<file path="config.mk">
export PLATFORM = asap7
export DESIGN_NAME = branch_trace_player
export DESIGN_NICKNAME = d
export VERILOG_FILES = /design/src/rtl/branch_trace_player.sv
export SDC_FILE = /design/constraint.sdc
export NUM_CORES = 1
export LEC_CHECK = 0
export BUFFER_PORTS_ARGS = -buffer_cell BUFx2_ASAP7_75t_R
export CAP_MARGIN = 20
export CORE_UTILIZATION = 51
export CORNER = TC
export CTS_CLUSTER_DIAMETER = 50
export DETAILED_ROUTE_END_ITERATION = 12
export PLACE_DENSITY = 0.8
export SLEW_MARGIN = 20
export SYNTH_ARGS = -nofsm -noshare
export SYNTH_HDL_FRONTEND = slang
export SYNTH_SLANG_ARGS = --single-unit
</file>
<file path="constraint.sdc">
# times in ps, capacitances in fF
create_clock -name clk -period 345 [get_ports clk]
set_input_delay 17.25 -clock clk [delete_from_list [all_inputs] [get_ports clk]]
set_output_delay 17.25 -clock clk [all_outputs]
set_load 2 [all_outputs]
</file>
<file path="src/rtl/branch_trace_player.sv">
// branch_trace_player: plays branch trace records {taken, pc} from a synchronous
// trace memory into a branch predictor, one update strobe per record, and scores
// the predictor's prediction for each record.
// Ports:
//   clk, reset        single clock, synchronous active-high reset
//   start, trace_len  run request pulse and record count (sampled on accepted start)
//   mem_rd_en/addr    trace memory read port; mem_rdata valid one cycle after read
//   bp_pc/taken/valid record presented to the predictor, bp_valid = update strobe
//   bp_prediction     predictor output for bp_pc (combinational in the predictor)
//   busy, done        run in progress / run complete (level)
//   total_cnt         records scored; correct_cnt records predicted correctly
module branch_trace_player #(
  parameter int unsigned PC_W   = 9,
  parameter int unsigned ADDR_W = 10,
  parameter int unsigned CNT_W  = 32
) (
  input  logic              clk,
  input  logic              reset,
  input  logic              start,
  input  logic [ADDR_W:0]   trace_len,
  output logic              mem_rd_en,
  output logic [ADDR_W-1:0] mem_addr,
  input  logic [PC_W:0]     mem_rdata,
  output logic [PC_W-1:0]   bp_pc,
  output logic              bp_taken,
  output logic              bp_valid,
  input  logic              bp_prediction,
  output logic              busy,
  output logic              done,
  output logic [CNT_W-1:0]  total_cnt,
  output logic [CNT_W-1:0]  correct_cnt
);

  localparam int unsigned LEN_W = ADDR_W + 1;
  localparam logic [LEN_W-1:0] MAX_LEN = {1'b1, {ADDR_W{1'b0}}};

  typedef enum logic [2:0] {S_IDLE, S_READ, S_LOAD, S_ISSUE, S_DONE} state_e;

  state_e              state_q, state_d;
  logic [ADDR_W-1:0]   index_q, index_d;
  logic [LEN_W-1:0]    len_q, len_d;
  logic                mem_rd_en_q, mem_rd_en_d;
  logic [PC_W-1:0]     bp_pc_q, bp_pc_d;
  logic                bp_taken_q, bp_taken_d;
  logic                bp_valid_q, bp_valid_d;
  logic                busy_q, busy_d;
  logic                done_q, done_d;
  logic [CNT_W-1:0]    total_q, total_d;
  logic [CNT_W-1:0]    correct_q, correct_d;

  logic [LEN_W-1:0]    len_req;
  logic                last_rec;

  // Requested length clamped to the memory depth
  assign len_req  = (trace_len > MAX_LEN) ? MAX_LEN : trace_len;
  assign last_rec = ((LEN_W'(index_q) + LEN_W'(1)) == len_q);

  // Next-state and registered-output logic
  always_comb begin
    state_d     = state_q;
    index_d     = index_q;
    len_d       = len_q;
    mem_rd_en_d = 1'b0;
    bp_pc_d     = bp_pc_q;
    bp_taken_d  = bp_taken_q;
    bp_valid_d  = 1'b0;
    busy_d      = busy_q;
    done_d      = done_q;
    total_d     = total_q;
    correct_d   = correct_q;

    unique case (state_q)
      S_IDLE, S_DONE: begin
        if (start) begin
          total_d   = '0;
          correct_d = '0;
          len_d     = len_req;
          index_d   = '0;
          if (len_req == '0) begin
            state_d = S_DONE;
            done_d  = 1'b1;
            busy_d  = 1'b0;
          end else begin
            state_d     = S_READ;
            done_d      = 1'b0;
            busy_d      = 1'b1;
            mem_rd_en_d = 1'b1;
          end
        end
      end
      S_READ: begin
        state_d = S_LOAD;
      end
      S_LOAD: begin
        bp_pc_d    = mem_rdata[PC_W-1:0];
        bp_taken_d = mem_rdata[PC_W];
        bp_valid_d = 1'b1;
        state_d    = S_ISSUE;
      end
      S_ISSUE: begin
        // Score before the predictor trains on this edge; counters saturate
        if (total_q != '1) begin
          total_d = total_q + CNT_W'(1);
        end
        if ((bp_prediction == bp_taken_q) && (correct_q != '1)) begin
          correct_d = correct_q + CNT_W'(1);
        end
        if (last_rec) begin
          state_d = S_DONE;
          busy_d  = 1'b0;
          done_d  = 1'b1;
        end else begin
          index_d     = index_q + ADDR_W'(1);
          state_d     = S_READ;
          mem_rd_en_d = 1'b1;
        end
      end
      default: begin
        state_d = S_IDLE;
      end
    endcase
  end

  // State register
  always_ff @(posedge clk) begin
    if (reset) begin
      state_q     <= S_IDLE;
      index_q     <= '0;
      len_q       <= '0;
      mem_rd_en_q <= 1'b0;
      bp_pc_q     <= '0;
      bp_taken_q  <= 1'b0;
      bp_valid_q  <= 1'b0;
      busy_q      <= 1'b0;
      done_q      <= 1'b0;
      total_q     <= '0;
      correct_q   <= '0;
    end else begin
      state_q     <= state_d;
      index_q     <= index_d;
      len_q       <= len_d;
      mem_rd_en_q <= mem_rd_en_d;
      bp_pc_q     <= bp_pc_d;
      bp_taken_q  <= bp_taken_d;
      bp_valid_q  <= bp_valid_d;
      busy_q      <= busy_d;
      done_q      <= done_d;
      total_q     <= total_d;
      correct_q   <= correct_d;
    end
  end

  assign mem_rd_en   = mem_rd_en_q;
  assign mem_addr    = index_q;
  assign bp_pc       = bp_pc_q;
  assign bp_taken    = bp_taken_q;
  assign bp_valid    = bp_valid_q;
  assign busy        = busy_q;
  assign done        = done_q;
  assign total_cnt   = total_q;
  assign correct_cnt = correct_q;

endmodule

</file>
==> impl_metrics.env, run 1 <==
export IMPL_r2r_end="mem_addr[6]"
export IMPL_worstPathRequired_ps=409
export IMPL_grt_max_degree=39
export IMPL_criticalPathCategory="reg -> reg"
export IMPL_finalPower_w=0.0008418
export IMPL_crit_arrival_ps=409
export IMPL_drive_gt1_share_pct=44.66
export IMPL_finalWorstSetupSlack_ps=0.5562
export IMPL_layout_common_cells="BUFx2, INVx1, DFFHQNx1"
export IMPL_drt_iter0_markers=185
export IMPL_skew_ps=4.993
export IMPL_place_ws_ps=0.4666
export IMPL_die_x_um=14.47
export IMPL_syn_num_nets=669
export IMPL_synth_top_cell_by_area="DFFHQNx1"
export IMPL_ys_types=33
export IMPL_coreArea_um2=150.9
export IMPL_cts_inserted_buffers=9
export IMPL_period_needed_ps=344.4
export IMPL_gp_congestion=0.5862
export IMPL_powerDensity_nw_per_um2=8432
export IMPL_postSynthAreaPerCell_um2=0.1231
export IMPL_period_share_pct=99.84
export IMPL_worst_path_max_fanout=6
export IMPL_final_nets=882
export IMPL_clockPowerShare_pct=24.3
export IMPL_setup_viol=0
export IMPL_synth_top_cell_area_share_pct=37.53
export IMPL_antennaDiodeCount=0
export IMPL_ys_ff_latch=102
export IMPL_drv_cap=0
export IMPL_m2Wirelength_um=652
export IMPL_grt_use_total_pct=10.36
export IMPL_r2r_start="mem_addr[0]"
export IMPL_p_leak_nw=105.2
export IMPL_cts_clk_slew_worst_paths_ps=30
export IMPL_post_route_util_pct=66.15
export IMPL_via_count=6626
export IMPL_initial_core_util_pct=52.52
export IMPL_ys_seq_area_share_pct=37.53
export IMPL_cts_root_buf="BUFx4"
export IMPL_min_path_cells=3
export IMPL_synthTopCellsByArea="DFFHQNx1, INVx1, OR3x1, XNOR2x2, AND3x1"
export IMPL_slew_viol_final=0
export IMPL_dp_cells=896
export IMPL_clk_path_buf_depth=2
export IMPL_whs_ps=1.820
export IMPL_p_sw_share_pct=30.53
export IMPL_dr_wl_m3_um=874
export IMPL_cts_sinks=102
export IMPL_worstMarginPinSlew_ps=90.07
export IMPL_route_m4_wl_um=197
export IMPL_area_delta_synth_final_pct=25.96
export IMPL_ys_warn_count=1
export IMPL_htreeDepth=3
export IMPL_io_buffers=112
export IMPL_insertion_delay_ps=68
export IMPL_worstHoldEndpoint="total_cnt[3]"
export IMPL_crit_path_end_kind="flip-flop"
export IMPL_switchingPower_w=0.0002570
export IMPL_hp_class="in -> reg"
export IMPL_rr_worst_depth=9
export IMPL_wirelength_mm=1.794
export IMPL_sequentialPowerShare_pct=47.0
export IMPL_wl_per_cell_um=1.884
export IMPL_instances_no_fill=952
export IMPL_grt_pass1_vias=6271
export IMPL_syn_inst=644
export IMPL_grt_overflow=0
export IMPL_dieArea_um2=209.3
export IMPL_status="complete, no violations"
export IMPL_chipHeight_um=14.47
export IMPL_row_count=45
export IMPL_n_fill_cell=745
export IMPL_cts_tree="done"
export IMPL_ff2ff_setup_slack_ps=0.6
export IMPL_dp_final_hpwl_mm=1.336
export IMPL_rsz0062_at_grt="true"
export IMPL_pin_count=113
export IMPL_grt_pass1_wl_mm=2.878
export IMPL_min_from="reset"
export IMPL_max_freq_ghz=2.903
export IMPL_start_kind="flip-flop"
export IMPL_ant_nets=0
export IMPL_vdd_drop_max_v=0.002711
export IMPL_syn_cell_area_um2=79.26
export IMPL_max_slew_margin_pct=71.85
export IMPL_layout_commonest_cell="BUFx2"
export IMPL_hold_viol=0
export IMPL_vias_per_cell=6.960
export IMPL_cellInternalPower_w=0.0005846
export IMPL_comb_power_share_pct=28.7
export IMPL_drc=0
export IMPL_firstDrtPassIters=4
## critical path, cell delays in order (launching register included)
cell	delay, ps
DFFHQNx1	69
BUFx3	30
BUFx6f	18
NOR2x1	25
AOI21x1	18
AO31x2	23
OR5x2	65
OA21x2	37
BUFx3	24
AO32x1	31
## synth_stat cells
library cell	count
INVx1	115
DFFHQNx1	102
OR3x1	41
AND3x1	38
AO21x1	33
OR2x2	33
OR4x1	29
BUFx2	28
OA211x2	24
AND2x2	22
OAI21x1	22
XNOR2x2	22
NOR2x1	20
NAND2x1	18
OA21x2	15
OR5x1	15
AO32x1	14
AOI21x1	12
XOR2x2	8
AOI211x1	6
NOR3x1	6
AND4x1	4
BUFx3	4
AND5x1	2
BUFx6f	2
OA31x2	2
AO221x1	1
AO31x2	1
AOI221x1	1
NAND2x2	1
NOR3x2	1
OR5x2	1
XNOR2x1	1
## cells by family after synthesis
kind of cell / Yosys count / share of synthesized area [%]
compound gates: 131 / 18.78
buf+inv: 149 / 9.731
flops: 102 / 37.53
simple gates: 231 / 27.67
xor+xnor: 31 / 6.291
## sequential cells by signal, summed over array words and instances (netlist names)
signal and cells:
correct_cnt 32, total_cnt 32, len_q 11, mem_addr 10
bp_pc 9, state_q 3, bp_taken 1, bp_valid 1
busy 1, done 1, mem_rd_en 1
## repair_timing
action / in CTS / in global routing
setup buffers: 1 / 4
pin swaps: 0 / 3
gates resized for setup: 0 / 1
endpoints found under the setup margin: 1 / 17
hold buffers: 23 / 12
endpoints found under the hold margin: 13 / 11
## per-stage QoR
step / instance area [um^2] / TNS [ps]
3_3_place_gp: 94.92 / 0
4_1_cts: 98.47 / 0
6_report: 99.83 / 0
3_5_place_dp: 94.92 / 0
2_1_floorplan: 79.37 / -73.29
5_1_grt: 99.83 / -48.62
## per-layer routing
layer / global-route usage (%) / vias up / share of wire [%]
M1: - / 2612 / -
M2: 22.82 / 3469 / 36
M3: 20.88 / 452 / 49
M4: 3.093 / 93 / 11
M5: 3.654 / 0 / 3.8
M6: 0 / 0 / 0
M7: 0 / - / 0
## power groups by stage
stage                     Clock [W]  Combinational [W]  Sequential (W)
after global placement            0           0.000225        0.000411
after floorplan                   0           0.000177        0.000412
final                      0.000205           0.000242        0.000395
after CTS                  0.000205           0.000233        0.000395
after detailed placement          0           0.000228        0.000411
after global routing       0.000215           0.000252        0.000396
## final cells by class
cell class	instances	area (um^2)	share of cell area (%)
Timing Repair Buffer	236	18.79	18.83
Tap cell	90	2.624	2.629
Clock buffer	11	1.429	1.431
Multi-Input combinational cell	393	41.84	41.92
Inverter	115	5.030	5.039
Clock inverter	5	0.3645	0.3651
Sequential cell	102	29.74	29.79
## worst max path at each step
stage	startpoint	to	slack [ps]
floorplan	mem_addr[4]	mem_addr[2]	-9
global placement	mem_addr[6]	mem_addr[2]	6
detailed placement	mem_addr[6]	mem_addr[2]	0.5
CTS	mem_addr[0]	mem_addr[6]	1
global route	mem_addr[0]	mem_addr[6]	-7
finish	mem_addr[0]	mem_addr[6]	0.6
Note: power is estimated with default switching activity, not from simulation.
==> run 2: changes to the inputs <==
- CELL_PAD_IN_SITES_DETAIL_PLACEMENT: default -> 1
- CELL_PAD_IN_SITES_GLOBAL_PLACEMENT: default -> 1
- CORE_UTILIZATION: 51 -> 40
- PLACE_DENSITY: 0.8 -> default
- PLACE_DENSITY_LB_ADDON: default -> 0.1
==> impl_metrics.env, run 2 (synthesized netlist as in run 1, its figures left out) <==
export IMPL_finalPower_w=0.0008650
export IMPL_status="complete, but fails checks"
export IMPL_vias_per_cell=6.610
export IMPL_cts_clk_slew_worst_paths_ps=34
export IMPL_max_slew_margin_pct=47.10
export IMPL_grt_max_degree=28
export IMPL_rsz0062_at_grt="true"
export IMPL_cts_sinks=102
export IMPL_dp_cells=917
export IMPL_vdd_drop_max_v=0.002857
export IMPL_cts_inserted_buffers=9
export IMPL_drc=0
export IMPL_worst_path_max_fanout=6
export IMPL_die_x_um=16.08
export IMPL_drv_cap=0
export IMPL_hp_class="in -> reg"
export IMPL_slew_viol_final=0
export IMPL_row_count=51
export IMPL_worstMarginPinSlew_ps=169.3
export IMPL_dieArea_um2=258.4
export IMPL_instances_no_fill=989
export IMPL_max_freq_ghz=2.862
export IMPL_layout_common_cells="BUFx2, INVx1, BUFx3"
export IMPL_placed_area_um2=95.94
export IMPL_powerDensity_nw_per_um2=8409
export IMPL_crit_path_end_kind="flip-flop"
export IMPL_layout_commonest_cell="BUFx2"
export IMPL_ant_nets=0
export IMPL_period_share_pct=101.3
export IMPL_initial_core_util_pct=41.00
export IMPL_grt_overflow=0
export IMPL_start_kind="flip-flop"
export IMPL_via_count=6537
export IMPL_antennaDiodeCount=0
export IMPL_wirelength_mm=2.004
export IMPL_violations="negative setup slack"
export IMPL_finalWorstSetupSlack_ps=-4.359
export IMPL_wl_per_cell_um=2.026
export IMPL_firstDrtPassIters=4
export IMPL_stdcell_area_um2=102.9
export IMPL_grt_use_total_pct=9.363
export IMPL_coreArea_um2=193.3
export IMPL_pin_count=113
export IMPL_chipHeight_um=16.08
export IMPL_p_leak_nw=109.3
export IMPL_clk_path_buf_depth=2
export IMPL_period_needed_ps=349.4
export IMPL_grt_pass1_wl_mm=3.181
export IMPL_grt_pass1_vias=6556
export IMPL_drive_gt1_share_pct=46.34
export IMPL_crit_arrival_ps=415
export IMPL_hold_viol=0
export IMPL_dp_final_hpwl_mm=1.521
export IMPL_drt_iter0_markers=117
export IMPL_criticalPathCategory="reg -> reg"
export IMPL_worstPathRequired_ps=410
export IMPL_io_buffers=112
export IMPL_place_ws_ps=-9.306
export IMPL_area_delta_synth_final_pct=29.78
export IMPL_gp_congestion=0.5540
export IMPL_setup_viol=5
export IMPL_cts_root_buf="BUFx4"
export IMPL_htreeDepth=3
export IMPL_final_nets=907
export IMPL_insertion_delay_ps=70
export IMPL_skew_ps=5.737
export IMPL_n_fill_cell=1466
export IMPL_cts_tree="done"
-- run 2: cell count changes in the layout (fill, tap and decap cells not counted), moves of 2 or more --
cell	delta
INVx5	+2
BUFx6f	-4
BUFx3	+23
BUFx2	+6
INVx3	-5
CKINVDCx5p33	+3
-- run 2: through the flow --
step	setup TNS, ps	hold slack, ps	util, %
after floorplan	-73.29	24.22	-
final	-9.474	7.371	53.21
after detailed placement	-46.75	42.84	49.62
after CTS	-2.563	4.326	52.75
after global placement	-2.192	42.41	49.62
after global routing	-114.5	4.015	53.21
-- run 2: layout make-up --
type	count	area, um^2	area share [%]
Timing Repair Buffer	261	20.66	20.09
Inverter	115	5.030	4.890
Sequential cell	102	29.74	28.92
Clock inverter	5	1.166	1.134
Multi-Input combinational cell	393	41.86	40.69
Clock buffer	11	1.429	1.389
Tap cell	102	2.974	2.892
-- run 2: what timing repair did --
action                                 in CTS  in global routing
setup buffers                               5                  9
gates cloned                                0                  1
endpoints found under the hold margin      24                  0
setup endpoints to repair                  14                 28
hold buffers                               41                  0
pin swaps                                   1                 17
resized for setup                           1                  2
-- run 2: per-layer routing --
layer	wire length [um]	vias to the layer above	global-route usage, %
M1	-	2663	-
M2	845	3531	21.26
M7	0	-	0
M6	0	0	0
M4	121	72	2.154
M5	63	0	2.876
M3	973	271	19.09
-- run 2: worst paths after layout --
path | startpoint | endpoint | slack (ps) | cells after the start
setup / recovery | mem_addr[0] | mem_addr[9] | -4 | 8
hold / removal | start | state_q[2] | 7 | 4
setup reg to reg | mem_addr[0] | mem_addr[9] | -4 | 8
hold reg to reg | total_cnt[22] | total_cnt[22] | 62 | 1
-- run 2: report_power, final --
part / switching, W / internal, W / total, W
combinational: 0.000127 / 0.000118 / 0.000245
clock: 0.000136 / 0.0000894 / 0.000225
sequential: 0.0000114 / 0.000383 / 0.000395
total: 0.000275 / 0.000590 / 0.000865
-- run 2: critical path, stage by stage, from the launching register on --
cell	delay, ps
DFFHQNx1	70
BUFx3	31
OR3x1	33
XNOR2x2	29
AO21x1	22
OR5x2	64
OA21x2	38
BUFx3	25
AO32x1	31
==> run 3: changes to the inputs <==
- clock period: 345 -> 320 ps (I/O delays scaled with it)
==> impl_metrics.env, run 3 (synthesized netlist as in run 1, its figures left out) <==
export IMPL_wirelength_mm=2.068
export IMPL_vdd_drop_max_v=0.002593
export IMPL_switchingPower_w=0.0002875
export IMPL_critical_path_startpoint="correct_cnt[17]"
export IMPL_comb_power_share_pct=31.1
export IMPL_period_share_pct=108.8
export IMPL_criticalPathCategory="reg -> reg"
export IMPL_crit_path_end_kind="flip-flop"
export IMPL_max_freq_ghz=2.872
export IMPL_finalWorstSetupSlack_ps=-28.13
export IMPL_min_from="reset"
export IMPL_stdcell_area_um2=107.6
export IMPL_worstPathRequired_ps=386
export IMPL_vias_per_cell=6.561
export IMPL_grt_overflow=0
export IMPL_io_buffers=112
export IMPL_wl_per_cell_um=1.979
export IMPL_r2r_end="correct_cnt[2]"
export IMPL_rr_worst_depth=9
export IMPL_p_sw_share_pct=30.23
export IMPL_dp_final_hpwl_mm=1.566
export IMPL_grt_pass1_vias=6875
export IMPL_final_nets=963
export IMPL_insertion_delay_ps=69
export IMPL_cts_tree="done"
export IMPL_hold_viol=0
export IMPL_chipHeight_um=16.08
export IMPL_grt_pass1_wl_mm=3.302
export IMPL_violations="negative setup slack"
export IMPL_skew_ps=6.518
export IMPL_grt_max_degree=41
export IMPL_cellInternalPower_w=0.0006636
export IMPL_drc=0
export IMPL_cts_inserted_buffers=9
export IMPL_layout_common_cells="BUFx3, BUFx2, INVx1"
export IMPL_place_ws_ps=-34.16
export IMPL_drv_cap=0
export IMPL_status="complete, but fails checks"
export IMPL_drt_iter0_markers=139
export IMPL_initial_core_util_pct=41.00
export IMPL_drive_gt1_share_pct=49.84
export IMPL_htreeDepth=3
export IMPL_layout_commonest_cell="BUFx3"
export IMPL_pin_count=113
export IMPL_placed_area_um2=100.4
export IMPL_dr_wl_m3_mm=1.017
export IMPL_rsz0062_at_grt="true"
export IMPL_ff2ff_setup_slack_ps=-28
export IMPL_via_count=6856
export IMPL_firstDrtPassIters=4
export IMPL_setup_viol=47
export IMPL_row_count=51
export IMPL_whs_ps=5.692
export IMPL_r2r_start="correct_cnt[17]"
export IMPL_max_slew_margin_pct=70.36
export IMPL_route_m4_wl_um=156
export IMPL_worst_path_max_fanout=8
export IMPL_powerDensity_nw_per_um2=8840
export IMPL_dieArea_um2=258.4
export IMPL_cts_clk_slew_worst_paths_ps=33
export IMPL_cts_root_buf="BUFx4"
export IMPL_start_kind="flip-flop"
export IMPL_crit_arrival_ps=414
export IMPL_period_needed_ps=348.1
export IMPL_m2Wirelength_um=835
export IMPL_grt_use_total_pct=9.724
export IMPL_antennaDiodeCount=0
export IMPL_worstMarginPinSlew_ps=94.85
export IMPL_die_x_um=16.08
export IMPL_clk_path_buf_depth=2
export IMPL_area_delta_synth_final_pct=35.76
export IMPL_coreArea_um2=193.3
export IMPL_slew_viol_final=0
export IMPL_crit_path_end="correct_cnt[2]"
export IMPL_ant_nets=0
export IMPL_n_fill_cell=1468
export IMPL_gp_congestion=0.5881
export IMPL_sequentialPowerShare_pct=44.8
export IMPL_hp_class="in -> reg"
export IMPL_p_leak_nw=121.1
export IMPL_clockPowerShare_pct=24.2
export IMPL_cts_sinks=102
## run 3: cell count changes in the layout (fill, tap and decap cells not counted), moves of 3 or more
cell          delta
BUFx3           +49
CKINVDCx5p33     -3
BUFx6f           +7
BUFx10           +3
## run 3: layout make-up
class                   instances  area, um^2  area share [%]
multi-input cells             393       41.99           39.02
flip-flops and latches        102       29.76           27.66
repair buffers                317       25.97           24.13
inverters                     115       5.030           4.675
well taps                     102       2.974           2.764
clock buffers                  13       1.604           1.491
clock inverters                 3      0.2770          0.2575
## run 3: layer usage
| layer | vias to the layer above | track usage (%) | part of all wire (%) |
|---|---|---|---|
| M7 | - | 0 | 0 |
| M1 | 2773 | - | - |
| M3 | 307 | 20.14 | 49 |
| M4 | 65 | 2.620 | 7.5 |
| M6 | 0 | 0 | 0 |
| M2 | 3711 | 21.65 | 40 |
| M5 | 0 | 2.641 | 2.9 |
## run 3: worst min-delay path by stage
stage	endpoint	slack, ps	cells past startpoint
floorplan	len_q[0]	23	1
global placement	len_q[1]	41	2
detailed placement	len_q[7]	41	2
CTS	total_cnt[14]	3	3
global route	total_cnt[1]	3	3
finish	total_cnt[4]	6	3
## run 3: worst max-delay path, stage by stage, from the launching register on
cell	delay, ps
DFFHQNx1	59
OR4x1	44
OR4x1	43
OR5x1	45
BUFx3	22
AOI21x1	18
BUFx6f	26
OR3x1	27
XNOR2x2	38
AND2x2	19
## run 3: through the flow
| stage | setup TNS, ps | power (W) | utilization [%] | std cells |
|---|---|---|---|---|
| floorplan | -848.1 | 0.0006389 | - | 644 |
| global placement | -562.9 | 0.0007120 | 51.93 | 966 |
| detailed placement | -839.8 | 0.0007155 | 51.93 | 966 |
| CTS | -556.9 | 0.0009534 | 55.38 | 1041 |
| global route | -1017 | 0.0009802 | 55.66 | 1045 |
| finish | -686.7 | 0.0009512 | 55.66 | 1045 |
## run 3: timing repair
action,CTS,global route
resized for setup,8,4
endpoints found under the hold margin,24,0
gates cloned,0,0
setup buffers,19,5
endpoints found under the setup margin,57,62
pin swaps,43,30
hold buffers,41,0
## run 3: power by group through the flow
| stage | clock [W] | sequential [W] | combinational, W |
|---|---|---|---|
| 6_report | 0.000230 | 0.000426 | 0.000296 |
| 5_1_grt | 0.000243 | 0.000427 | 0.000310 |
| 4_1_cts | 0.000233 | 0.000426 | 0.000295 |
| 3_5_place_dp | 0 | 0.000443 | 0.000272 |
| 3_3_place_gp | 0 | 0.000443 | 0.000269 |
| 2_1_floorplan | 0 | 0.000444 | 0.000195 |
